Note: the PDK is modified. The flow below ran on IHP SG13G2 with a modified .lib file, in which the cells' delays, pin capacitances and power were randomly rescaled. The results are therefore not those of the original IHP SG13G2. The other PDK files (.lef, .gds, wire RC) are unchanged.

`src/rtl/mipi_rx_frame_ctrl_if.sv`:
```
// Control, raw-stream and frame-stream signals of the MIPI RX capture sequencer.
// master: software control plus packet handler (stimulus side).
// slave: the sequencer.
interface mipi_rx_frame_ctrl_if #(
  parameter int unsigned CNT_W = 16
);
  logic             cap_start;
  logic             cap_stop;
  logic             cap_single;
  logic             raw_vld;
  logic [15:0]      raw_data;
  logic             raw_vsync;
  logic             packet_done;
  logic             invalid_start;
  logic             align_re_find;
  logic             frm_vld;
  logic [15:0]      frm_data;
  logic             frm_sof;
  logic             frm_eof;
  logic             busy;
  logic [CNT_W-1:0] frame_cnt;
  logic [CNT_W-1:0] err_cnt;
  logic             err_flag;

  modport master (
    output cap_start, cap_stop, cap_single, raw_vld, raw_data, raw_vsync, packet_done,
           invalid_start,
    input  align_re_find, frm_vld, frm_data, frm_sof, frm_eof, busy, frame_cnt, err_cnt,
           err_flag
  );

  modport slave (
    input  cap_start, cap_stop, cap_single, raw_vld, raw_data, raw_vsync, packet_done,
           invalid_start,
    output align_re_find, frm_vld, frm_data, frm_sof, frm_eof, busy, frame_cnt, err_cnt,
           err_flag
  );
endinterface

```
`src/rtl/mipi_rx_frame_ctrl.sv`:
```
// Capture sequencer for the 2-lane MIPI RX path: arms/disarms capture, gates the raw word
// stream to whole frames, checks frame geometry and forces aligner re-hunt on stalls/errors.
module mipi_rx_frame_ctrl #(
  parameter int unsigned LINES      = 480,
  parameter int unsigned LINE_WORDS = 640,
  parameter int unsigned WDOG_CYC   = 65535,
  parameter int unsigned RESYNC_CYC = 16,
  parameter int unsigned CNT_W      = 16
) (
  input  logic                  sclk,
  input  logic                  s_rst_n,
  mipi_rx_frame_ctrl_if.slave   bus
);

  localparam int unsigned LineW = $clog2(LINES + 1);
  // One spare code so an over-long line can never alias to LINE_WORDS.
  localparam int unsigned WordW = $clog2(LINE_WORDS + 2);
  localparam int unsigned WdogW = $clog2(WDOG_CYC + 1);
  localparam int unsigned RsW   = $clog2(RESYNC_CYC + 1);

  typedef enum logic [2:0] {StIdle, StWaitVs, StCapture, StFlush, StResync} state_e;

  state_e           state_q, state_d;
  logic             vsync_d1_q;
  logic             single_q, single_d;
  logic             stop_pend_q, stop_pend_d;
  logic             sof_pend_q, sof_pend_d;
  logic             err_flag_q, err_flag_d;
  logic [LineW-1:0] line_cnt_q, line_cnt_d;
  logic [WordW-1:0] word_cnt_q, word_cnt_d;
  logic [WdogW-1:0] wdog_q, wdog_d;
  logic [RsW-1:0]   rs_cnt_q, rs_cnt_d;
  logic             frm_vld_q, frm_sof_q;
  logic [15:0]      frm_data_q;
  logic [CNT_W-1:0] frame_cnt_q, err_cnt_q;

  logic             vs_rise, wdog_exp, armed;
  logic [WordW-1:0] words_now;
  logic             fwd, err, count_frame, geo_err, frame_done, activity;

  assign vs_rise  = bus.raw_vsync & ~vsync_d1_q;
  assign armed    = (state_q == StWaitVs) || (state_q == StCapture);
  assign wdog_exp = armed && (wdog_q == WdogW'(WDOG_CYC));
  // Word in the same cycle as packet_done is counted before the length check.
  assign words_now = (bus.raw_vld && (word_cnt_q != '1)) ? word_cnt_q + 1'b1 : word_cnt_q;

  // Next-state, geometry checks and forwarding decision.
  always_comb begin
    state_d     = state_q;
    single_d    = single_q;
    stop_pend_d = stop_pend_q;
    sof_pend_d  = sof_pend_q;
    err_flag_d  = err_flag_q;
    line_cnt_d  = line_cnt_q;
    word_cnt_d  = word_cnt_q;
    rs_cnt_d    = '0;
    fwd         = 1'b0;
    err         = 1'b0;
    count_frame = 1'b0;
    geo_err     = 1'b0;
    frame_done  = 1'b0;

    if (state_q != StIdle && bus.cap_stop) stop_pend_d = 1'b1;

    unique case (state_q)
      StIdle: begin
        if (bus.cap_start) begin
          state_d    = StWaitVs;
          single_d   = bus.cap_single;
          err_flag_d = 1'b0;
        end
      end
      StWaitVs: begin
        if (bus.invalid_start || wdog_exp) begin
          err = 1'b1;
        end else if (bus.cap_stop) begin
          state_d = StIdle;
        end else if (vs_rise) begin
          state_d    = StCapture;
          line_cnt_d = '0;
          word_cnt_d = '0;
          sof_pend_d = 1'b1;
        end
      end
      StCapture: begin
        fwd        = bus.raw_vld;
        word_cnt_d = words_now;
        if (bus.packet_done) begin
          if (words_now != WordW'(LINE_WORDS)) begin
            geo_err = 1'b1;
          end else begin
            word_cnt_d = '0;
            line_cnt_d = line_cnt_q + 1'b1;
            frame_done = (line_cnt_q == LineW'(LINES - 1));
          end
        end
        if (vs_rise && !frame_done) geo_err = 1'b1;
        if (geo_err || bus.invalid_start || wdog_exp) err = 1'b1;
        else if (frame_done) state_d = StFlush;
      end
      StFlush: begin
        count_frame = 1'b1;
        state_d = (stop_pend_q || bus.cap_stop || single_q) ? StIdle : StWaitVs;
      end
      StResync: begin
        rs_cnt_d = rs_cnt_q + 1'b1;
        if (rs_cnt_q == RsW'(RESYNC_CYC - 1)) begin
          state_d = (stop_pend_q || bus.cap_stop) ? StIdle : StWaitVs;
        end
      end
      default: state_d = StIdle;
    endcase

    // Any error source wins over frame completion and counts once.
    if (err) begin
      state_d    = StResync;
      err_flag_d = 1'b1;
      fwd        = 1'b0;
    end
    if (fwd) sof_pend_d = 1'b0;
    if (state_d == StIdle) stop_pend_d = 1'b0;
  end

  // Watchdog: counts quiet cycles while armed; any activity or state change restarts it.
  always_comb begin
    activity = bus.raw_vld || bus.packet_done || ((state_q == StWaitVs) && vs_rise);
    if (armed && (state_d == state_q) && !activity) wdog_d = wdog_q + 1'b1;
    else wdog_d = '0;
  end

  // State and datapath registers.
  always_ff @(posedge sclk or negedge s_rst_n) begin
    if (!s_rst_n) begin
      state_q     <= StIdle;
      vsync_d1_q  <= 1'b0;
      single_q    <= 1'b0;
      stop_pend_q <= 1'b0;
      sof_pend_q  <= 1'b0;
      err_flag_q  <= 1'b0;
      line_cnt_q  <= '0;
      word_cnt_q  <= '0;
      wdog_q      <= '0;
      rs_cnt_q    <= '0;
      frm_vld_q   <= 1'b0;
      frm_sof_q   <= 1'b0;
      frm_data_q  <= '0;
      frame_cnt_q <= '0;
      err_cnt_q   <= '0;
    end else begin
      state_q     <= state_d;
      vsync_d1_q  <= bus.raw_vsync;
      single_q    <= single_d;
      stop_pend_q <= stop_pend_d;
      sof_pend_q  <= sof_pend_d;
      err_flag_q  <= err_flag_d;
      line_cnt_q  <= line_cnt_d;
      word_cnt_q  <= word_cnt_d;
      wdog_q      <= wdog_d;
      rs_cnt_q    <= rs_cnt_d;
      frm_vld_q   <= fwd;
      frm_sof_q   <= fwd & sof_pend_q;
      if (fwd) frm_data_q <= bus.raw_data;
      if (count_frame) frame_cnt_q <= frame_cnt_q + 1'b1;
      if (err && (err_cnt_q != '1)) err_cnt_q <= err_cnt_q + 1'b1;
    end
  end

  assign bus.align_re_find = (state_q == StResync);
  assign bus.busy          = (state_q != StIdle);
  assign bus.frm_eof       = (state_q == StFlush);
  assign bus.frm_vld       = frm_vld_q;
  assign bus.frm_sof       = frm_sof_q;
  assign bus.frm_data      = frm_data_q;
  assign bus.frame_cnt     = frame_cnt_q;
  assign bus.err_cnt       = err_cnt_q;
  assign bus.err_flag      = err_flag_q;

endmodule
```
`src/flat_wrapper.sv`:
```
// flat-port wrapper written by rule: the top's interface ports become plain ports
module mipi_rx_frame_ctrl_flat 
#(
  parameter int unsigned LINES      = 480,
  parameter int unsigned LINE_WORDS = 640,
  parameter int unsigned WDOG_CYC   = 65535,
  parameter int unsigned RESYNC_CYC = 16,
  parameter int unsigned CNT_W      = 16
)
  (sclk, s_rst_n, bus_cap_start, bus_cap_stop, bus_cap_single, bus_raw_vld, bus_raw_data, bus_raw_vsync, bus_packet_done, bus_invalid_start, bus_align_re_find, bus_frm_vld, bus_frm_data, bus_frm_sof, bus_frm_eof, bus_busy, bus_frame_cnt, bus_err_cnt, bus_err_flag);
  mipi_rx_frame_ctrl_if #(.CNT_W(CNT_W)) bus_i ();
  input  logic sclk;
  input  logic s_rst_n;
  input wire logic [$bits(bus_i.cap_start)-1:0] bus_cap_start;
  input wire logic [$bits(bus_i.cap_stop)-1:0] bus_cap_stop;
  input wire logic [$bits(bus_i.cap_single)-1:0] bus_cap_single;
  input wire logic [$bits(bus_i.raw_vld)-1:0] bus_raw_vld;
  input wire logic [$bits(bus_i.raw_data)-1:0] bus_raw_data;
  input wire logic [$bits(bus_i.raw_vsync)-1:0] bus_raw_vsync;
  input wire logic [$bits(bus_i.packet_done)-1:0] bus_packet_done;
  input wire logic [$bits(bus_i.invalid_start)-1:0] bus_invalid_start;
  output wire logic [$bits(bus_i.align_re_find)-1:0] bus_align_re_find;
  output wire logic [$bits(bus_i.frm_vld)-1:0] bus_frm_vld;
  output wire logic [$bits(bus_i.frm_data)-1:0] bus_frm_data;
  output wire logic [$bits(bus_i.frm_sof)-1:0] bus_frm_sof;
  output wire logic [$bits(bus_i.frm_eof)-1:0] bus_frm_eof;
  output wire logic [$bits(bus_i.busy)-1:0] bus_busy;
  output wire logic [$bits(bus_i.frame_cnt)-1:0] bus_frame_cnt;
  output wire logic [$bits(bus_i.err_cnt)-1:0] bus_err_cnt;
  output wire logic [$bits(bus_i.err_flag)-1:0] bus_err_flag;
  assign bus_i.cap_start = bus_cap_start;
  assign bus_i.cap_stop = bus_cap_stop;
  assign bus_i.cap_single = bus_cap_single;
  assign bus_i.raw_vld = bus_raw_vld;
  assign bus_i.raw_data = bus_raw_data;
  assign bus_i.raw_vsync = bus_raw_vsync;
  assign bus_i.packet_done = bus_packet_done;
  assign bus_i.invalid_start = bus_invalid_start;
  assign bus_align_re_find = bus_i.align_re_find;
  assign bus_frm_vld = bus_i.frm_vld;
  assign bus_frm_data = bus_i.frm_data;
  assign bus_frm_sof = bus_i.frm_sof;
  assign bus_frm_eof = bus_i.frm_eof;
  assign bus_busy = bus_i.busy;
  assign bus_frame_cnt = bus_i.frame_cnt;
  assign bus_err_cnt = bus_i.err_cnt;
  assign bus_err_flag = bus_i.err_flag;
  mipi_rx_frame_ctrl #(.LINES(LINES), .LINE_WORDS(LINE_WORDS), .WDOG_CYC(WDOG_CYC), .RESYNC_CYC(RESYNC_CYC), .CNT_W(CNT_W)) u_core (.sclk(sclk), .s_rst_n(s_rst_n), .bus(bus_i));
endmodule
```
`config.mk`:
```
export PLATFORM = ihp-sg13g2
export DESIGN_NAME = mipi_rx_frame_ctrl_flat
export DESIGN_NICKNAME = d
export VERILOG_FILES = /design/src/rtl/mipi_rx_frame_ctrl_if.sv /design/src/rtl/mipi_rx_frame_ctrl.sv /design/src/flat_wrapper.sv
export SDC_FILE = /design/constraint.sdc
export NUM_CORES = 1
export LEC_CHECK = 0
export ABC_CLOCK_PERIOD_IN_PS = 3800
export BUFFER_PORTS_ARGS = -buffer_cell sg13g2_buf_2
export CORE_MARGIN = 25
export CORE_UTILIZATION = 40
export CTS_CLUSTER_DIAMETER = 150
export DETAILED_ROUTE_END_ITERATION = 6
export LIB_FILES = /design/modified/sg13g2_stdcell_typ_1p20V_25C.lib
export PLACE_DENSITY = 0.66
export SLEW_MARGIN = 20
export SYNTH_ARGS = -nofsm -noshare
export SYNTH_HDL_FRONTEND = slang
export SYNTH_SLANG_ARGS = --single-unit
```
`constraint.sdc`:
```
create_clock -name sclk -period 3.8 [get_ports sclk]
set_input_delay 0.38 -clock sclk [delete_from_list [all_inputs] [get_ports sclk]]
set_output_delay 0.38 -clock sclk [all_outputs]
set_load 0.03 [all_outputs]
```
`ihp-sg13g2_excerpts/config.mk`:
```
# From ihp-sg13g2/config.mk (excerpt)
# The design's config.mk overrides what is set with ?=.
export DONT_USE_CELLS += \
sg13g2_lgcp_1 \
sg13g2_sighold \
sg13g2_slgcp_1 \
sg13g2_dfrbp_2
export IO_PLACER_V ?= Metal2
export IO_PLACER_H ?= Metal3
export CORE_MARGIN ?= 17.5
export PLACE_DENSITY ?= 0.65
export MIN_ROUTING_LAYER    ?= Metal2
export MAX_ROUTING_LAYER    ?= Metal5
```
`ihp-sg13g2_excerpts/tech.lef`:
```
# From ihp-sg13g2/lef/sg13g2_tech.lef (excerpt)
LAYER Metal2
  TYPE ROUTING ;
  DIRECTION VERTICAL ;
  PITCH 0.48 ;
  WIDTH 0.20 ;
END Metal2
LAYER Metal3
  TYPE ROUTING ;
  DIRECTION HORIZONTAL ;
  PITCH 0.42 ;
  WIDTH 0.20 ;
END Metal3
LAYER Metal4
  TYPE ROUTING ;
  DIRECTION VERTICAL ;
  PITCH 0.48 ;
  WIDTH 0.20 ;
END Metal4
LAYER Metal5
  TYPE ROUTING ;
  DIRECTION HORIZONTAL ;
  PITCH 0.42 ;
  WIDTH 0.20 ;
END Metal5
# From ihp-sg13g2/lef/sg13g2_stdcell.lef (excerpt)
SITE CoreSite
  CLASS CORE ;
  SIZE 0.48 BY 3.78 ;
END CoreSite
```
`ihp-sg13g2_excerpts/setRC.tcl`:
```
# From ihp-sg13g2/setRC.tcl (excerpt)
# kohm/um and pF/um, for estimates until the routed wires are extracted.
set_layer_rc -layer Metal2 -resistance 2.53519E-03 -capacitance 1.69121E-04
set_layer_rc -layer Metal3 -resistance 1.54329E-03 -capacitance 1.82832E-04
set_layer_rc -layer Metal4 -resistance 6.31424E-04 -capacitance 1.66454E-04
set_layer_rc -layer Metal5 -resistance 6.84051E-04 -capacitance 8.57431E-05
set_wire_rc -signal -resistance 2.07259E-03 -capacitance 1.73072E-04
set_wire_rc -clock -resistance 2.48603E-03 -capacitance 1.44812E-04
```
`ihp-sg13g2_excerpts/modified/cells.lib`:
```
/* modified .lib (not the original values) */
/* Excerpt of the modified library that the flow read. Cells: for some kinds of gate, the type with
   the most total area after synthesis of the first run. Some cells of the worst setup path after
   layout of the first run are included. Delay tables are given for some arcs of that path, cut to
   the rows and columns near its slews and loads. Of an arc's conditions, only those that set its
   delay on the path are kept. The other tables are samples, cut to their first index points.
   Everything else is left out. */
/* /design/modified/sg13g2_stdcell_typ_1p20V_25C.lib (modified) */
library (sg13g2_stdcell_typ_1p20V_25C) {
  delay_model : table_lookup;
  capacitive_load_unit (1,pf);
  leakage_power_unit : "1pW";
  time_unit : "1ns";
  voltage_unit : "1V";
  nom_voltage : 1.2;
  power_lut_template (POWER_7x7ds1) {
    variable_1 : input_transition_time;
    variable_2 : total_output_net_capacitance;
  }
  lu_table_template (TIMING_DELAY_7x7ds1) {
    variable_1 : input_net_transition;
    variable_2 : total_output_net_capacitance;
  }
  power_lut_template (passive_POWER_7x1ds1) {
    variable_1 : input_transition_time;
  }
  cell (sg13g2_a21oi_1) {
    area : 9.072;
    cell_leakage_power : 60.6728;
    pin (Y) {
      direction : "output";
      function : "!((A1*A2)+B1)";
    }
    pin (A1) {
      direction : "input";
      capacitance : 0.00277281;
    }
    pin (A2) {
      direction : "input";
      capacitance : 0.00280553;
    }
    pin (B1) {
      direction : "input";
      capacitance : 0.00264803;
    }
  }
  cell (sg13g2_a221oi_1) {
    area : 14.5152;
    pin (Y) {
      direction : "output";
      function : "!((A1*A2)+(B1*B2)+C1)";
      timing () {
        related_pin : "B1";
        timing_sense : negative_unate;
        timing_type : combinational;
        when : "(A1 * !A2 * B2 * !C1)";
        cell_fall (TIMING_DELAY_7x7ds1) {
          index_1 ("0.0186, 0.0966");
          index_2 ("0.001, 0.0234");
          values ( \
            "0.0475266, 0.146165", \
            "0.0803246, 0.190182" \
          );
        }
      }
    }
    pin (A1) {
      direction : "input";
      capacitance : 0.00272923;
    }
    pin (A2) {
      direction : "input";
      capacitance : 0.00276227;
    }
    pin (B1) {
      direction : "input";
      capacitance : 0.00269057;
    }
    pin (B2) {
      direction : "input";
      capacitance : 0.00277894;
    }
    pin (C1) {
      direction : "input";
      capacitance : 0.00262743;
    }
  }
  cell (sg13g2_and2_1) {
    area : 9.072;
    cell_leakage_power : 85.3182;
    pin (X) {
      direction : "output";
      function : "(A*B)";
    }
    pin (A) {
      direction : "input";
      capacitance : 0.00249171;
    }
    pin (B) {
      direction : "input";
      capacitance : 0.0024854;
    }
  }
  cell (sg13g2_and3_2) {
    area : 12.7008;
    pin (X) {
      direction : "output";
      function : "(A*B*C)";
      timing () {
        related_pin : "A";
        timing_sense : positive_unate;
        timing_type : combinational;
        cell_rise (TIMING_DELAY_7x7ds1) {
          index_1 ("0.0966, 0.174, 0.3294");
          index_2 ("0.001, 0.0468, 0.078");
          values ( \
            "0.168689, 0.271323, 0.32358", \
            "0.200271, 0.304703, 0.357115", \
            "0.248533, 0.357276, 0.410088" \
          );
        }
      }
    }
    pin (A) {
      direction : "input";
      capacitance : 0.00250337;
    }
    pin (B) {
      direction : "input";
      capacitance : 0.00247348;
    }
    pin (C) {
      direction : "input";
      capacitance : 0.00247728;
    }
  }
  cell (sg13g2_buf_1) {
    area : 7.2576;
    cell_leakage_power : 99.2853;
    pin (X) {
      direction : "output";
      function : "A";
      timing () {
        related_pin : "A";
        timing_sense : positive_unate;
        timing_type : combinational;
        cell_rise (TIMING_DELAY_7x7ds1) {
          index_1 ("0.0186, 0.0966, 0.174, 0.3294");
          index_2 ("0.0234, 0.039, 0.0648");
          values ( \
            "0.133765, 0.184314, 0.26775", \
            "0.173104, 0.223735, 0.30704", \
            "0.198104, 0.248638, 0.332084", \
            "0.235137, 0.285576, 0.368645" \
          );
        }
      }
    }
    pin (A) {
      direction : "input";
      capacitance : 0.00233129;
    }
  }
  cell (sg13g2_dfrbpq_1) {
    area : 48.9888;
    cell_leakage_power : 490.095;
    pin (Q) {
      direction : "output";
      function : "IQ";
      timing () {
        related_pin : "CLK";
        timing_sense : non_unate;
        timing_type : rising_edge;
        cell_rise (TIMING_DELAY_7x7ds1) {
          index_1 ("0.0186, 0.0966");
          index_2 ("0.001, 0.0234");
          values ( \
            "0.148496, 0.210478", \
            "0.184189, 0.246717" \
          );
        }
      }
    }
    pin (CLK) {
      direction : "input";
      capacitance : 0.0026035;
      internal_power () {
        rise_power (passive_POWER_7x1ds1) {
          index_1 ("0.0186, 0.0966, 0.174");
          values ( \
            "0.00950025, 0.00916803, 0.00919073" \
          );
        }
      }
    }
    pin (D) {
      direction : "input";
      capacitance : 0.00133444;
    }
    pin (RESET_B) {
      direction : "input";
      capacitance : 0.00478146;
    }
    ff (IQ,IQN) {
      clear : "RESET_B'";
      clocked_on : "CLK";
      next_state : "D";
    }
  }
  cell (sg13g2_inv_1) {
    area : 5.4432;
    cell_leakage_power : 41.5821;
    pin (Y) {
      direction : "output";
      function : "!(A)";
      timing () {
        related_pin : "A";
        timing_sense : negative_unate;
        timing_type : combinational;
        cell_rise (TIMING_DELAY_7x7ds1) {
          index_1 ("0.0186, 0.0966");
          index_2 ("0.001, 0.0234, 0.039");
          values ( \
            "0.0250889, 0.103574, 0.156327", \
            "0.0485967, 0.155402, 0.210257" \
          );
        }
      }
    }
    pin (A) {
      direction : "input";
      capacitance : 0.00252336;
    }
  }
  cell (sg13g2_mux2_1) {
    area : 18.144;
    cell_leakage_power : 214.315;
    pin (X) {
      direction : "output";
      function : "(!S*A0)+(S*A1)";
      timing () {
        related_pin : "S";
        timing_sense : negative_unate;
        timing_type : combinational;
        when : "(A0 * !A1)";
        cell_fall (TIMING_DELAY_7x7ds1) {
          index_1 ("0.0966, 0.174, 0.3294");
          index_2 ("0.001, 0.0234");
          values ( \
            "0.192631, 0.266557", \
            "0.216458, 0.290251", \
            "0.250636, 0.324535" \
          );
        }
      }
      internal_power () {
        related_pin : "S";
        rise_power (POWER_7x7ds1) {
          index_1 ("0.0186, 0.0966, 0.174");
          index_2 ("0.001, 0.0234");
          values ( \
            "0.0084414, 0.00879535", \
            "0.00835645, 0.00869246", \
            "0.00832743, 0.0085976" \
          );
        }
      }
    }
    pin (A0) {
      direction : "input";
      capacitance : 0.00222444;
    }
    pin (A1) {
      direction : "input";
      capacitance : 0.00230769;
    }
    pin (S) {
      direction : "input";
      capacitance : 0.00404025;
    }
  }
  cell (sg13g2_nand4_1) {
    area : 10.8864;
    cell_leakage_power : 86.0775;
    pin (Y) {
      direction : "output";
      function : "!(A*B*C*D)";
      timing () {
        related_pin : "A";
        timing_sense : negative_unate;
        timing_type : combinational;
        cell_rise (TIMING_DELAY_7x7ds1) {
          index_1 ("0.0186, 0.0966");
          index_2 ("0.001, 0.0234");
          values ( \
            "0.0182604, 0.0608041", \
            "0.035192, 0.0897787" \
          );
        }
      }
    }
    pin (A) {
      direction : "input";
      capacitance : 0.00200972;
    }
    pin (B) {
      direction : "input";
      capacitance : 0.00210724;
    }
    pin (C) {
      direction : "input";
      capacitance : 0.00212035;
    }
    pin (D) {
      direction : "input";
      capacitance : 0.00209954;
    }
  }
  cell (sg13g2_nor2_1) {
    area : 7.2576;
    cell_leakage_power : 86.2404;
    pin (Y) {
      direction : "output";
      function : "!(A+B)";
    }
    pin (A) {
      direction : "input";
      capacitance : 0.0022197;
    }
    pin (B) {
      direction : "input";
      capacitance : 0.00213091;
    }
  }
  cell (sg13g2_nor2b_1) {
    area : 9.072;
    pin (Y) {
      direction : "output";
      function : "!(A+!B_N)";
      timing () {
        related_pin : "B_N";
        timing_sense : positive_unate;
        timing_type : combinational;
        cell_rise (TIMING_DELAY_7x7ds1) {
          index_1 ("0.0186, 0.0966");
          index_2 ("0.001, 0.0234, 0.039");
          values ( \
            "0.0891443, 0.251967, 0.363313", \
            "0.130732, 0.293861, 0.405549" \
          );
        }
      }
    }
    pin (A) {
      direction : "input";
      capacitance : 0.00213414;
    }
    pin (B_N) {
      direction : "input";
      capacitance : 0.00165413;
    }
  }
  cell (sg13g2_o21ai_1) {
    area : 9.072;
    cell_leakage_power : 89.9144;
    pin (Y) {
      direction : "output";
      function : "!((A1+A2)*B1)";
      timing () {
        related_pin : "A2";
        timing_sense : negative_unate;
        timing_type : combinational;
        cell_rise (TIMING_DELAY_7x7ds1) {
          index_1 ("0.0966, 0.174, 0.3294");
          index_2 ("0.001, 0.0234, 0.039");
          values ( \
            "0.0931712, 0.267112, 0.381299", \
            "0.115055, 0.304003, 0.418654", \
            "0.146626, 0.372582, 0.49399" \
          );
        }
      }
    }
    pin (A1) {
      direction : "input";
      capacitance : 0.00310183;
    }
    pin (A2) {
      direction : "input";
      capacitance : 0.00307335;
    }
    pin (B1) {
      direction : "input";
      capacitance : 0.00295286;
    }
  }
  cell (sg13g2_or2_1) {
    area : 9.072;
    cell_leakage_power : 91.916;
    pin (X) {
      direction : "output";
      function : "(A+B)";
      timing () {
        related_pin : "A";
        timing_sense : positive_unate;
        timing_type : combinational;
        cell_rise (TIMING_DELAY_7x7ds1) {
          index_1 ("0.0186, 0.0966");
          index_2 ("0.001, 0.0234, 0.039");
          values ( \
            "0.057494, 0.124788, 0.169089", \
            "0.095401, 0.163229, 0.207584" \
          );
        }
      }
    }
    pin (A) {
      direction : "input";
      capacitance : 0.00182687;
    }
    pin (B) {
      direction : "input";
      capacitance : 0.00169987;
    }
  }
  cell (sg13g2_xnor2_1) {
    area : 14.5152;
    cell_leakage_power : 103.227;
    pin (Y) {
      direction : "output";
      function : "!(A^B)";
      timing () {
        related_pin : "A";
        timing_sense : non_unate;
        timing_type : combinational;
        cell_rise (TIMING_DELAY_7x7ds1) {
          index_1 ("0.0186, 0.0966, 0.174");
          index_2 ("0.001, 0.0234, 0.039");
          values ( \
            "0.0598357, 0.205057, 0.303982", \
            "0.0901316, 0.240441, 0.339767", \
            "0.108952, 0.271004, 0.371187" \
          );
        }
      }
      internal_power () {
        related_pin : "B";
        rise_power (POWER_7x7ds1) {
          index_1 ("0.0186, 0.0966, 0.174");
          index_2 ("0.001, 0.0234, 0.039");
          values ( \
            "0.0108183, 0.0107734, 0.0105279", \
            "0.0103598, 0.0105742, 0.0105221", \
            "0.0103673, 0.0105931, 0.0105183" \
          );
        }
      }
    }
    pin (A) {
      direction : "input";
      capacitance : 0.0037666;
    }
    pin (B) {
      direction : "input";
      capacitance : 0.00340917;
    }
  }
}
```
# results with the modified .lib
After elaboration in Yosys (flattened, before gate mapping)

Index checks and enable logic that the tools add are counted.

Word-level logic and storage cells: 123
Flip-flop bits (word level): 98
Bits of input ports: 25

Reductions and logical operators: 32
$add $sub $neg: 6
Muxes and demuxes: 49
Equal/unequal tests: 18
Bitwise gates (word level): 3

Operators by type and width:

| operator              | count |
|---|---|
| $mux 10               | 6 |
| $add 16x1->16 const B | 3 |
| $mux 9                | 5 |
| $mux 1                | 24 |
| $mux 3                | 8 |
| $ne 10x10->1 const B  | 2 |
| $pmux 10 s2           | 1 |
| $pmux 9 s2            | 1 |
| $eq 16x16->1 const B  | 1 |
| $mux 16               | 1 |
| $ne 16x16->1 const B  | 1 |
| $pmux 3 s5            | 1 |
| $reduce_bool 2->1     | 6 |
| $add 10x1->10 const B | 1 |
| $add 9x1->9 const B   | 1 |
| $eq 9x9->1 const B    | 1 |
| $logic_and 1x1->1     | 8 |
| $logic_or 1x1->1      | 8 |
| $ne 2x2->1 const B    | 4 |
| $reduce_and 4->1      | 2 |
| $eq 3x2->1 const B    | 2 |
| $logic_not 3->1       | 2 |
| $ne 2x1->1 const B    | 3 |
| $reduce_and 6->1      | 1 |
| 12 further kinds      | 15 |

Longest topological paths before layout

Gate-level depths: netlist of the first run.

Depth in word-level cells: 20
Mapped depth: 12

Worst setup path after synthesis of the first run

OpenSTA, ideal clock, no wires.

Path kind: input to register
Start: in bus_packet_done
End: reg u_core.wdog_q[11]
Arrival time: 1.569 ns
Buffers on the path: 5
Required time: 3.689 ns
Slack: 2.120 ns
Setup time: 0.111 ns
Stages on the path: 11
Cells stage by stage: and4_1 -> nand4_1 -> buf_4 -> a221oi_1 -> buf_2 -> nand3_1 -> buf_4 -> a221oi_1 -> buf_4 -> buf_8 -> and2_1

Longest elaborated chain between the ends: 15

Ends and longest elaborated chain:

| item                                     | line                      | source |
|---|---|---|
| from (decl)                              | flat_wrapper.sv:20        | `input wire logic [$bits(bus_i.packet_done)-1:0] bus_packet_done;` |
| $mux 1                                   | mipi_rx_frame_ctrl.sv:88  | `if (bus.packet_done) begin` |
| $mux 1                                   | mipi_rx_frame_ctrl.sv:65  | `unique case (state_q)` |
| $logic_not 1->1                          | mipi_rx_frame_ctrl.sv:97  | `if (vs_rise && !frame_done) geo_err = 1'b1;` |
| $logic_and 1x1->1                        | mipi_rx_frame_ctrl.sv:97  |  |
| $mux 1                                   | mipi_rx_frame_ctrl.sv:97  |  |
| $mux 1                                   | mipi_rx_frame_ctrl.sv:65  |  |
| $logic_or 1x1->1 (2 in series)           | mipi_rx_frame_ctrl.sv:98  | `if (geo_err \|\| bus.invalid_start \|\| wdog_exp) err = 1'b1;` |
| $mux 3 or $mux 1 (tied branches)         | mipi_rx_frame_ctrl.sv:98  |  |
| $pmux 3 s5 or $pmux 1 s2 (tied branches) | mipi_rx_frame_ctrl.sv:65  |  |
| $mux 3                                   | mipi_rx_frame_ctrl.sv:115 | `if (err) begin` |
| $eq 3x3->1                               | mipi_rx_frame_ctrl.sv:127 | `if (armed && (state_d == state_q) && !activity) wdog_d = wdog_q + 1'b1;` |
| $logic_and 1x1->1                        | mipi_rx_frame_ctrl.sv:127 |  |
| $logic_and 1x1->1 (*)                    | mipi_rx_frame_ctrl.sv:127 |  |
| $mux 16 (*)                              | mipi_rx_frame_ctrl.sv:127 |  |
| named net u_core.wdog_d[11]              | mipi_rx_frame_ctrl.sv:31  | `logic [WdogW-1:0] wdog_q, wdog_d;` |
| to (signal assigned)                     | mipi_rx_frame_ctrl.sv:158 | `wdog_q <= wdog_d;` |
| to (decl)                                | mipi_rx_frame_ctrl.sv:31  |  |

The timed path passes the listed nets; every way through them passes the cells marked *. The select of a mux whose other input is x is not followed.
A chain may end at the register's enable or synchronous reset.

Worst setup path after layout of the first run

Start: reg u_core.word_cnt_q[1]
End: reg u_core.frm_data_q[15], in the netlist u_core.bus.frm_data[15]

Longest elaborated chain between the ends: 16

Ends and longest elaborated chain:

| item                                                                  | line                      | source |
|---|---|---|
| from (decl)                                                           | mipi_rx_frame_ctrl.sv:30  | `logic [WordW-1:0] word_cnt_q, word_cnt_d;` |
| from (signal assigned)                                                | mipi_rx_frame_ctrl.sv:157 | `word_cnt_q <= word_cnt_d;` |
| parallel branches: the longest is 2 deep, another holds $add 10x1->10 | n/a                       |  |
| $mux 10 (*)                                                           | mipi_rx_frame_ctrl.sv:45  | `assign words_now = (bus.raw_vld && (word_cnt_q != '1)) ? word_cnt_q + 1'b1 : word_cnt_q;` |
| $ne 10x10->1 (*)                                                      | mipi_rx_frame_ctrl.sv:89  | `if (words_now != WordW'(LINE_WORDS)) begin` |
| $mux 1                                                                | mipi_rx_frame_ctrl.sv:89  |  |
| $mux 1                                                                | mipi_rx_frame_ctrl.sv:88  |  |
| $mux 1                                                                | mipi_rx_frame_ctrl.sv:65  |  |
| $logic_not 1->1                                                       | mipi_rx_frame_ctrl.sv:97  |  |
| $logic_and 1x1->1                                                     | mipi_rx_frame_ctrl.sv:97  |  |
| $mux 1 (*)                                                            | mipi_rx_frame_ctrl.sv:97  |  |
| $mux 1 (*)                                                            | mipi_rx_frame_ctrl.sv:65  |  |
| $logic_or 1x1->1 (*) (2 in series)                                    | mipi_rx_frame_ctrl.sv:98  |  |
| $mux 1 (*)                                                            | mipi_rx_frame_ctrl.sv:98  |  |
| $pmux 1 s2 (*)                                                        | mipi_rx_frame_ctrl.sv:65  |  |
| $mux 1 (*)                                                            | mipi_rx_frame_ctrl.sv:115 |  |
| to (signal assigned)                                                  | mipi_rx_frame_ctrl.sv:162 | `if (fwd) frm_data_q <= bus.raw_data;` |
| to (decl)                                                             | mipi_rx_frame_ctrl.sv:34  | `logic [15:0] frm_data_q;` |

Every way passes the cells marked *. The select of a mux whose other input is x is not followed.

The excerpt's cells in the synthesized netlist of the first run

Cells by type:

| cell type        | count | total area (sq um) |
|---|---|---|
| dfrbpq_1         | 98    | 4800.9 |
| xnor2_1          | 28    | 406.4 |
| mux2_1           | 19    | 344.7 |
| and2_1           | 37    | 335.7 |
| a21oi_1          | 30    | 272.2 |
| a221oi_1         | 17    | 246.8 |
| nand4_1          | 19    | 206.8 |
| nor2_1           | 25    | 181.4 |
| o21ai_1          | 20    | 181.4 |
| buf_1            | 23    | 166.9 |
| inv_1            | 20    | 108.9 |
| nor2b_1          | 6     | 54.4 |
| or2_1            | 5     | 45.4 |
| and3_2           | 2     | 25.4 |
| other types (17) | 142   | 1640.0 |
| all cells        | 491   | 9017.4 |

Cell delays on the worst setup path of the routed design of the first run

Extracted parasitics: loads include the wires, and delays are computed at the effective capacitance, not at the whole load.

Path kind: register to register
Launch clock arrival: 0.3543 ns

Arcs:

| cell type | arc      | edges        | input wire delay (ns) | input transition (ns) | fanout | load (pF) | cell delay (ns) | output arrival (ns) |
|---|---|---|---|---|---|---|---|---|
| dfrbpq_1  | CLK to Q | rise to rise | 0.0000                | 0.0361                | 2      | 0.0076    | 0.1747          | 0.5291 |
| buf_1     | A to X   | rise to rise | 0.0000                | 0.0389                | 8      | 0.0308    | 0.1676          | 0.6967 |
| and3_2    | A to X   | rise to rise | 0.0007                | 0.1522                | 3      | 0.0118    | 0.2158          | 0.9132 |
| nor2b_1   | B_N to Y | rise to rise | 0.0001                | 0.0599                | 1      | 0.0032    | 0.1275          | 1.0408 |
| a221oi_1  | B1 to Y  | rise to fall | 0.0000                | 0.0592                | 3      | 0.0127    | 0.1192          | 1.1600 |
| o21ai_1   | A2 to Y  | fall to rise | 0.0002                | 0.1250                | 6      | 0.0252    | 0.2936          | 1.4539 |
| and3_1    | B to X   | rise to rise | 0.0002                | 0.2921                | 5      | 0.0318    | 0.3242          | 1.7782 |
| buf_1     | A to X   | rise to rise | 0.0013                | 0.1630                | 8      | 0.0432    | 0.2582          | 2.0378 |
| buf_1     | A to X   | rise to rise | 0.0004                | 0.2104                | 8      | 0.0413    | 0.2643          | 2.3025 |
| mux2_1    | S to X   | rise to fall | 0.0006                | 0.2016                | 1      | 0.0032    | 0.2297          | 2.5328 |

Arrival time: 2.5328 ns
Required time: 4.0488 ns
Slack: 1.5160 ns

# results with the modified .lib
==> results of run 1 <==
metal layers:
| metal | up-vias | part of all wire | global-route usage |
|---|---|---|---|
| Metal1 | 2015 | - | - |
| Metal2 | 1741 | 0.53 | 0.139 |
| Metal3 | 58 | 0.45 | 0.0886 |
| Metal4 | 2 | 0.019 | 0.000784 |
| Metal5 | - | 0.00093 | 0 |
layout make-up:
| cell class | instances | area, um^2 |
|---|---|---|
| Clock buffer | 31 | 876 |
| Inverter | 20 | 109 |
| Fill cell | 1264 | 11500 |
| Multi-Input combinational cell | 340 | 3790 |
| Timing Repair Buffer | 115 | 976 |
| Sequential cell | 98 | 4800 |
kinds of logic (layout without fill, tap and decap cells):
family / after synthesis / after routing / share of synthesized area
XOR/XNOR: 50 / 50 / 0.0805
flip-flops: 98 / 98 / 0.532
buffers and inverters: 53 / 166 / 0.0469
AND/OR/NAND/NOR: 194 / 194 / 0.211
multiplexers: 19 / 19 / 0.0382
AO/OA/AOI/OAI: 77 / 77 / 0.0907
synthesized netlist by cell type, drive strengths merged:
cell | count | share of area
nand3 | 22 | 0.022
or4 | 2 | 0.0032
nand2b | 12 | 0.012
buf | 33 | 0.035
nor2 | 25 | 0.020
and4 | 14 | 0.023
xnor2 | 28 | 0.045
nor3 | 5 | 0.0050
mux2 | 19 | 0.038
nand3b | 5 | 0.0070
o21ai | 20 | 0.020
a22oi | 5 | 0.0060
nor2b | 6 | 0.0060
and2 | 37 | 0.037
nor4 | 8 | 0.014
or2 | 5 | 0.0050
a221oi | 17 | 0.027
and3 | 9 | 0.013
inv | 20 | 0.012
nand2 | 24 | 0.019
nand4 | 19 | 0.023
a21oi | 30 | 0.030
or3 | 1 | 0.0014
xor2 | 22 | 0.035
a21o | 5 | 0.0070
dfrbpq | 98 | 0.53
flip-flops by register name, indices dropped and copies added (netlist names):
name,count
u_core.bus.frm_data,16
u_core.sof_pend_q,1
u_core.vsync_d1_q,1
u_core.bus.err_flag,1
u_core.word_cnt_q,10
u_core.single_q,1
u_core.line_cnt_q,9
u_core.wdog_q,16
u_core.stop_pend_q,1
u_core.state_q,3
u_core.rs_cnt_q,5
u_core.bus.frm_sof,1
u_core.bus.err_cnt,16
u_core.bus.frame_cnt,16
u_core.bus.frm_vld,1
power breakdown:
group | total [W] | internal, W | switching, W
clock network | 0.000859 | 0.000549 | 0.000309
logic | 0.000506 | 0.000224 | 0.000282
registers | 0.00148 | 0.00139 | 0.0000935
total | 0.00285 | 0.00216 | 0.000685
placed cells by master (no fill, tap or decap), types with 6 or more instances in the layout:
cell type,n
dfrbpq_1,98
buf_2,92
and2_1,37
buf_1,37
a21oi_1,30
xnor2_1,28
nor2_1,25
nand2_1,24
nand3_1,22
xor2_1,22
inv_1,20
o21ai_1,20
nand4_1,19
mux2_1,19
a221oi_1,17
buf_16,16
and4_1,14
nand2b_1,12
and3_1,7
nor2b_1,6
through the flow:
| step | cell area [um^2] | setup slack [ns] | hold WS (ns) |
|---|---|---|---|
| after floorplan | 9020 | 2.12 | 0.251 |
| after detailed placement | 9680 | 1.35 | 0.263 |
| final | 10600 | 1.52 | 0.140 |
| after global placement | 9680 | 1.45 | 0.261 |
| after CTS | 10600 | 1.46 | 0.127 |
| after global routing | 10600 | 1.27 | 0.114 |
worst max path at each step:
stage / to / cells after the start / slack, ns
after floorplan: u_core.wdog_q[11] / 11 / 2.12
after global placement: u_core.bus.frm_data[0] / 9 / 1.45
after detailed placement: u_core.bus.frm_data[4] / 9 / 1.35
after CTS: u_core.bus.frm_data[15] / 9 / 1.46
after global routing: u_core.bus.frm_data[15] / 9 / 1.27
final: u_core.bus.frm_data[15] / 9 / 1.52
==> run_results.csv, run 1 <==
group,metric,value,unit
worst_setup_path,crit_family,"buffers and inverters",
cts,cts_tree,"built",
synthesis,ys_seq_elements,98,
worst_setup_path,worstPathRequired,4.05,ns
route,via_per_inst,6.32,
worst_setup_path,criticalPathCategory,"register to register",
route,metal3_length,7.22,mm
cells_and_area,num_antenna_cells,0,
route,totalWireLength,16.2,mm
cells_and_area,instances_no_fill,604,
synthesis,ys_warn_count,1,
min_path,min-delay-start,"bus_raw_vsync",
cts,cts_buffers,17,
cts,post_cts_resized,0,
placed_design,hpwl,12.5,mm
cts,hold_buffers,0,
route,final_antenna_net_count,0,
cells_and_area,post_route_cells_drive_above_1_share,0.190,
floorplanning,start_util,0.410,
timing,tightest_slew,0.622,ns
cts,postCtsSetupBuffers,0,
route,wl_metal4,307,um
min_path,min_delay_path_depth,1,
synthesis,synth_area,0.00902,mm^2
synthesis,yosysUniqueCellTypes,31,
cells_and_area,fin_util,0.480,
global_routing,grt_util_all_layers,0.0557,
route,via_count,3816,
cells_and_area,synthToLayoutAreaGrowth,17.1,%
min_path,min_to,"u_core.vsync_d1_q",
cts,htree_levels,4,
cts,clk_path_buf_depth,2,
run,cap_violations,0,
timing,fin_skew,0.0131,ns
global_routing,grt_overflow_total,0,
global_routing,grt_pass1_wl,25.8,mm
cts,clk_latency,0.36,ns
worst_setup_path,critPathBufInv,3,
worst_setup_path,rr_worst_depth,9,
worst_setup_path,cpMostUsedCell,"buf_1",
power,max-vdd-ir-drop,2.47,mV
worst_setup_path,arrival,2.53,ns
timing,drv_fanout,1,
worst_setup_path,r2r_slack,1.52,ns
status,violations,"max-fanout violations",
placed_design,portBuffers,78,
timing,rsz0062_at_grt,"false",
timing,post-route-period-util,0.601,
timing,fin_crit,2.28,ns
floorplanning,rows,39,
floorplanning,die_w,200,um
worst_setup_path,regToRegStartpoint,"u_core.word_cnt_q[1]",
floorplanning,nWellTaps,0,
timing,finalHoldViolations,0,
synthesis,seq_area_frac_synth,0.532,
synthesis,avgSynthCellArea,18.4,um^2
floorplanning,dieArea,0.0401,mm^2
timing,setup_tns,0,ns
placed_design,gp_congestion,0.552,
route,metal2_length,8.62,mm
worst_setup_path,slowest_stage,"and3_1",
worst_setup_path,start_kind,"register",
global_routing,grt_start_max_net_pins,17,
timing,slew_headroom,0.752,
power,power.total,0.00285,W
timing,setup-violations-final,0,
route,wl_per_cell,26.8,um
synthesis,synth_cells,491,
floorplanning,coreArea,0.0220,mm^2
cts,clkTransAtPathRegs,0.04,ns
power,p_leak,707,nW
global_routing,antenna_found_initial,0,
worst_setup_path,path_max_fanout,8,
min_path,hold_path_class,"input port to register",
worst_setup_path,end_kind,"register",
global_routing,grt_pass1_vias,4022,
floorplanning,die_h,200,um
floorplanning,io_pins,79,
cells_and_area,layout.nets,617,
power,p_per_area,270,mW/mm^2
worst_setup_path,critPathMaxStageDelay,0.32,ns
worst_setup_path,r2r-end,"u_core.bus.frm_data[15]",
worst_setup_path,worstPathCellList,"buf_1 -> and3_2 -> nor2b_1 -> a221oi_1 -> o21ai_1 -> and3_1 -> buf_1 -> buf_1 -> mux2_1",
worst_setup_path,cp-startpoint,"u_core.word_cnt_q[1]",
cts,cts_root_buf,"buf_8",
cts,cts_sinks,98,
route,drt_iter0_drc,269,
placed_design,dp.cells,573,
route,dr.pass1.iters,5,
timing,fmax,0.438,GHz
synthesis,synth_nets,516,
route,drc,0,
timing,drv_slew,0,
status,outcome,"finished, violations left",
Power figures use the tool's default switching activity.
==> inputs of run 2 (changes only) <==
- ABC_CLOCK_PERIOD_IN_PS: 3800 -> 2150
- clock period: 3.8 -> 2.15 ns (I/O delays scaled with it)
# results with the modified .lib
==> run 2 against run 1 <==
Net effect: the flow still finishes with violations (max-fanout violations); global-route usage increased by 0.17 points; via count increased by 2.1%; combinational power increased by 79%; sequential share of layout area decreased by 0.43 points; die area unchanged; total power increased by 77%; clock power increased by 77%; utilization increased by 0.46 points; design area increased by 0.96%; worst hold slack got worse by 0.079 ns; register-to-register slack got worse by 1.3 ns; fmax increased by 20%.
==> run_results.csv, run 2 (synthesized netlist as in run 1, its figures left out) <==
group,metric,value,unit
status,outcome,"finished, violations left",
status,violations,"max-fanout violations",
timing,setup_tns,0,ns
floorplanning,rows,39,
floorplanning,coreArea,0.0220,mm^2
floorplanning,dieArea,0.0401,mm^2
worst_setup_path,r2r-end,"u_core.wdog_q[0]",
route,via_per_inst,6.32,
worst_setup_path,rr_worst_depth,7,
route,via_count,3895,
power,p_switching,0.00122,W
worst_setup_path,critPathBufInv,1,
power,pwr-share-comb,0.179,
worst_setup_path,crit_family,"compound AO/OA/AOI/OAI gates",
cts,post_cts_resized,0,
cts,cts_buffers,17,
power,max-vdd-ir-drop,5.11,mV
worst_setup_path,regToRegStartpoint,"u_core.line_cnt_q[0]",
worst_setup_path,slowest_stage,"a221oi_1",
route,dr.pass1.iters,4,
min_path,min_delay_path_depth,2,
cells_and_area,synthToLayoutAreaGrowth,18.2,%
worst_setup_path,start_kind,"register",
timing,tightest_slew,0.522,ns
cells_and_area,fin_util,0.484,
worst_setup_path,critPathMaxStageDelay,0.47,ns
timing,drv_slew,0,
power,p_seq_frac,0.520,
cells_and_area,nFillCells,1279,
timing,post-route-period-util,0.883,
timing,slew_headroom,0.792,
route,totalWireLength,16.8,mm
cts,clk_latency,0.36,ns
worst_setup_path,end_kind,"register",
cts,cts_root_buf,"buf_8",
global_routing,grt_pass1_vias,4036,
worst_setup_path,arrival,2.13,ns
min_path,min-delay-start,"bus_raw_data[5]",
route,wl_per_cell,27.2,um
global_routing,grt_overflow_total,0,
power,pwr-share-clk,0.301,
floorplanning,io_pins,79,
worst_setup_path,criticalPathCategory,"register to register",
cells_and_area,seqCellArea,0.00480,mm^2
cts,cts_sinks,98,
floorplanning,nWellTaps,0,
run,cap_violations,0,
cells_and_area,final_common_cell,"dfrbpq_1",
route,final_antenna_net_count,0,
placed_design,hpwl,13.0,mm
timing,rsz0062_at_grt,"false",
global_routing,grt_start_max_net_pins,17,
power,sw_frac_of_total,0.242,
cts,cts_tree,"built",
route,drc,0,
worst_setup_path,worstPathRequired,2.38,ns
cts,htree_levels,4,
power,p_per_area,473,mW/mm^2
global_routing,grt_pass1_wl,26.4,mm
cts,clkTransAtPathRegs,0.04,ns
floorplanning,die_w,200,um
cells_and_area,multi_input_area,0.00379,mm^2
placed_design,gp_congestion,0.549,
global_routing,antenna_found_initial,0,
floorplanning,start_util,0.410,
worst_setup_path,worstPathCellList,"and4_1 -> nand4_1 -> a221oi_1 -> nand3_1 -> a221oi_1 -> buf_1 -> nor2b_1",
worst_setup_path,r2r_slack,0.25,ns
route,drt_iter0_drc,233,
min_path,hold_path_class,"input port to register",
placed_design,portBuffers,78,
timing,fmax,0.527,GHz
worst_setup_path,path_max_fanout,8,
timing,drv_fanout,1,
min_path,min_to,"u_core.bus.frm_data[5]",
cells_and_area,num_antenna_cells,0,
floorplanning,die_h,200,um
cells_and_area,post_route_cells_drive_above_1_share,0.192,
cells_and_area,layout_common_cells,"dfrbpq_1 (98), buf_2 (95), buf_1 (45), and2_1 (37), a21oi_1 (30)",
cells_and_area,layout.nets,629,
cts,clk_path_buf_depth,2,
timing,fin_skew,0.00581,ns
worst_setup_path,cpMostUsedCell,"a221oi_1",
power,p_int,0.00382,W
timing,finalHoldViolations,0,
power,p_leak,699,nW
timing,setup-violations-final,0,
global_routing,grt_util_all_layers,0.0574,
timing,fin_crit,1.90,ns
[run 2: cell count changes in the layout (fill, tap and decap cells not counted)]
cell,previous run,this run
dlygate4sd3_1,0,1
buf_2,92,95
buf_1,37,45
[run 2: layer usage]
layer | wire [um] | vias to the layer above | GRT usage
Metal1 | - | 2042 | -
Metal2 | 9130 | 1794 | 0.145
Metal3 | 7410 | 59 | 0.0909
Metal4 | 235 | 0 | 0
Metal5 | 0 | - | 0
[run 2: worst reg2reg max path, stage by stage (launching register included)]
cell and delay (ns):
dfrbpq_1 0.21, and4_1 0.26, nand4_1 0.16, a221oi_1 0.22
nand3_1 0.11, a221oi_1 0.47, buf_1 0.23, nor2b_1 0.13
[run 2: final cells by class]
type,instances,area share
Inverter,20,0.0102
Multi-Input combinational cell,340,0.356
Clock buffer,31,0.0822
Sequential cell,98,0.450
Timing Repair Buffer,127,0.101
[run 2: how the worst max path moves through the flow]
| stage | from | endpoint | depth (start not counted) |
|---|---|---|---|
| after floorplan | u_core.line_cnt_q[0] | u_core.wdog_q[11] | 12 |
| after global placement | bus_packet_done | u_core.wdog_q[10] | 8 |
| after detailed placement | bus_packet_done | u_core.wdog_q[13] | 8 |
| after CTS | u_core.line_cnt_q[0] | u_core.wdog_q[0] | 7 |
| after global routing | u_core.word_cnt_q[1] | u_core.wdog_q[0] | 8 |
| final | u_core.line_cnt_q[0] | u_core.wdog_q[0] | 7 |
[run 2: power groups by stage]
stage | Sequential [W] | Clock, W | Combinational, W
3_5_place_dp | 0.00265 | 0 | 0.000904
5_1_grt | 0.00265 | 0.00163 | 0.000995
4_1_cts | 0.00262 | 0.00156 | 0.000915
2_1_floorplan | 0.00273 | 0 | 0.000502
6_report | 0.00262 | 0.00152 | 0.000905
3_3_place_gp | 0.00264 | 0 | 0.000893
[run 2: per-stage QoR]
step | power [W] | hold WS (ns) | std cells | setup WS (ns) | area [um^2]
after floorplan | 0.00323 | 0.246 | 491 | 0.525 | 9020
after global placement | 0.00353 | 0.260 | 584 | 0.319 | 9770
after detailed placement | 0.00355 | 0.264 | 584 | 0.189 | 9770
after CTS | 0.00509 | 0.0305 | 616 | 0.196 | 10700
after global routing | 0.00528 | 0.0182 | 616 | 0.0219 | 10700
final | 0.00505 | 0.0607 | 616 | 0.252 | 10700
[run 2: repair_timing]
item	CTS	global route
hold buffers	1	0
setup buffers	0	0
endpoints found under the hold margin	1	0
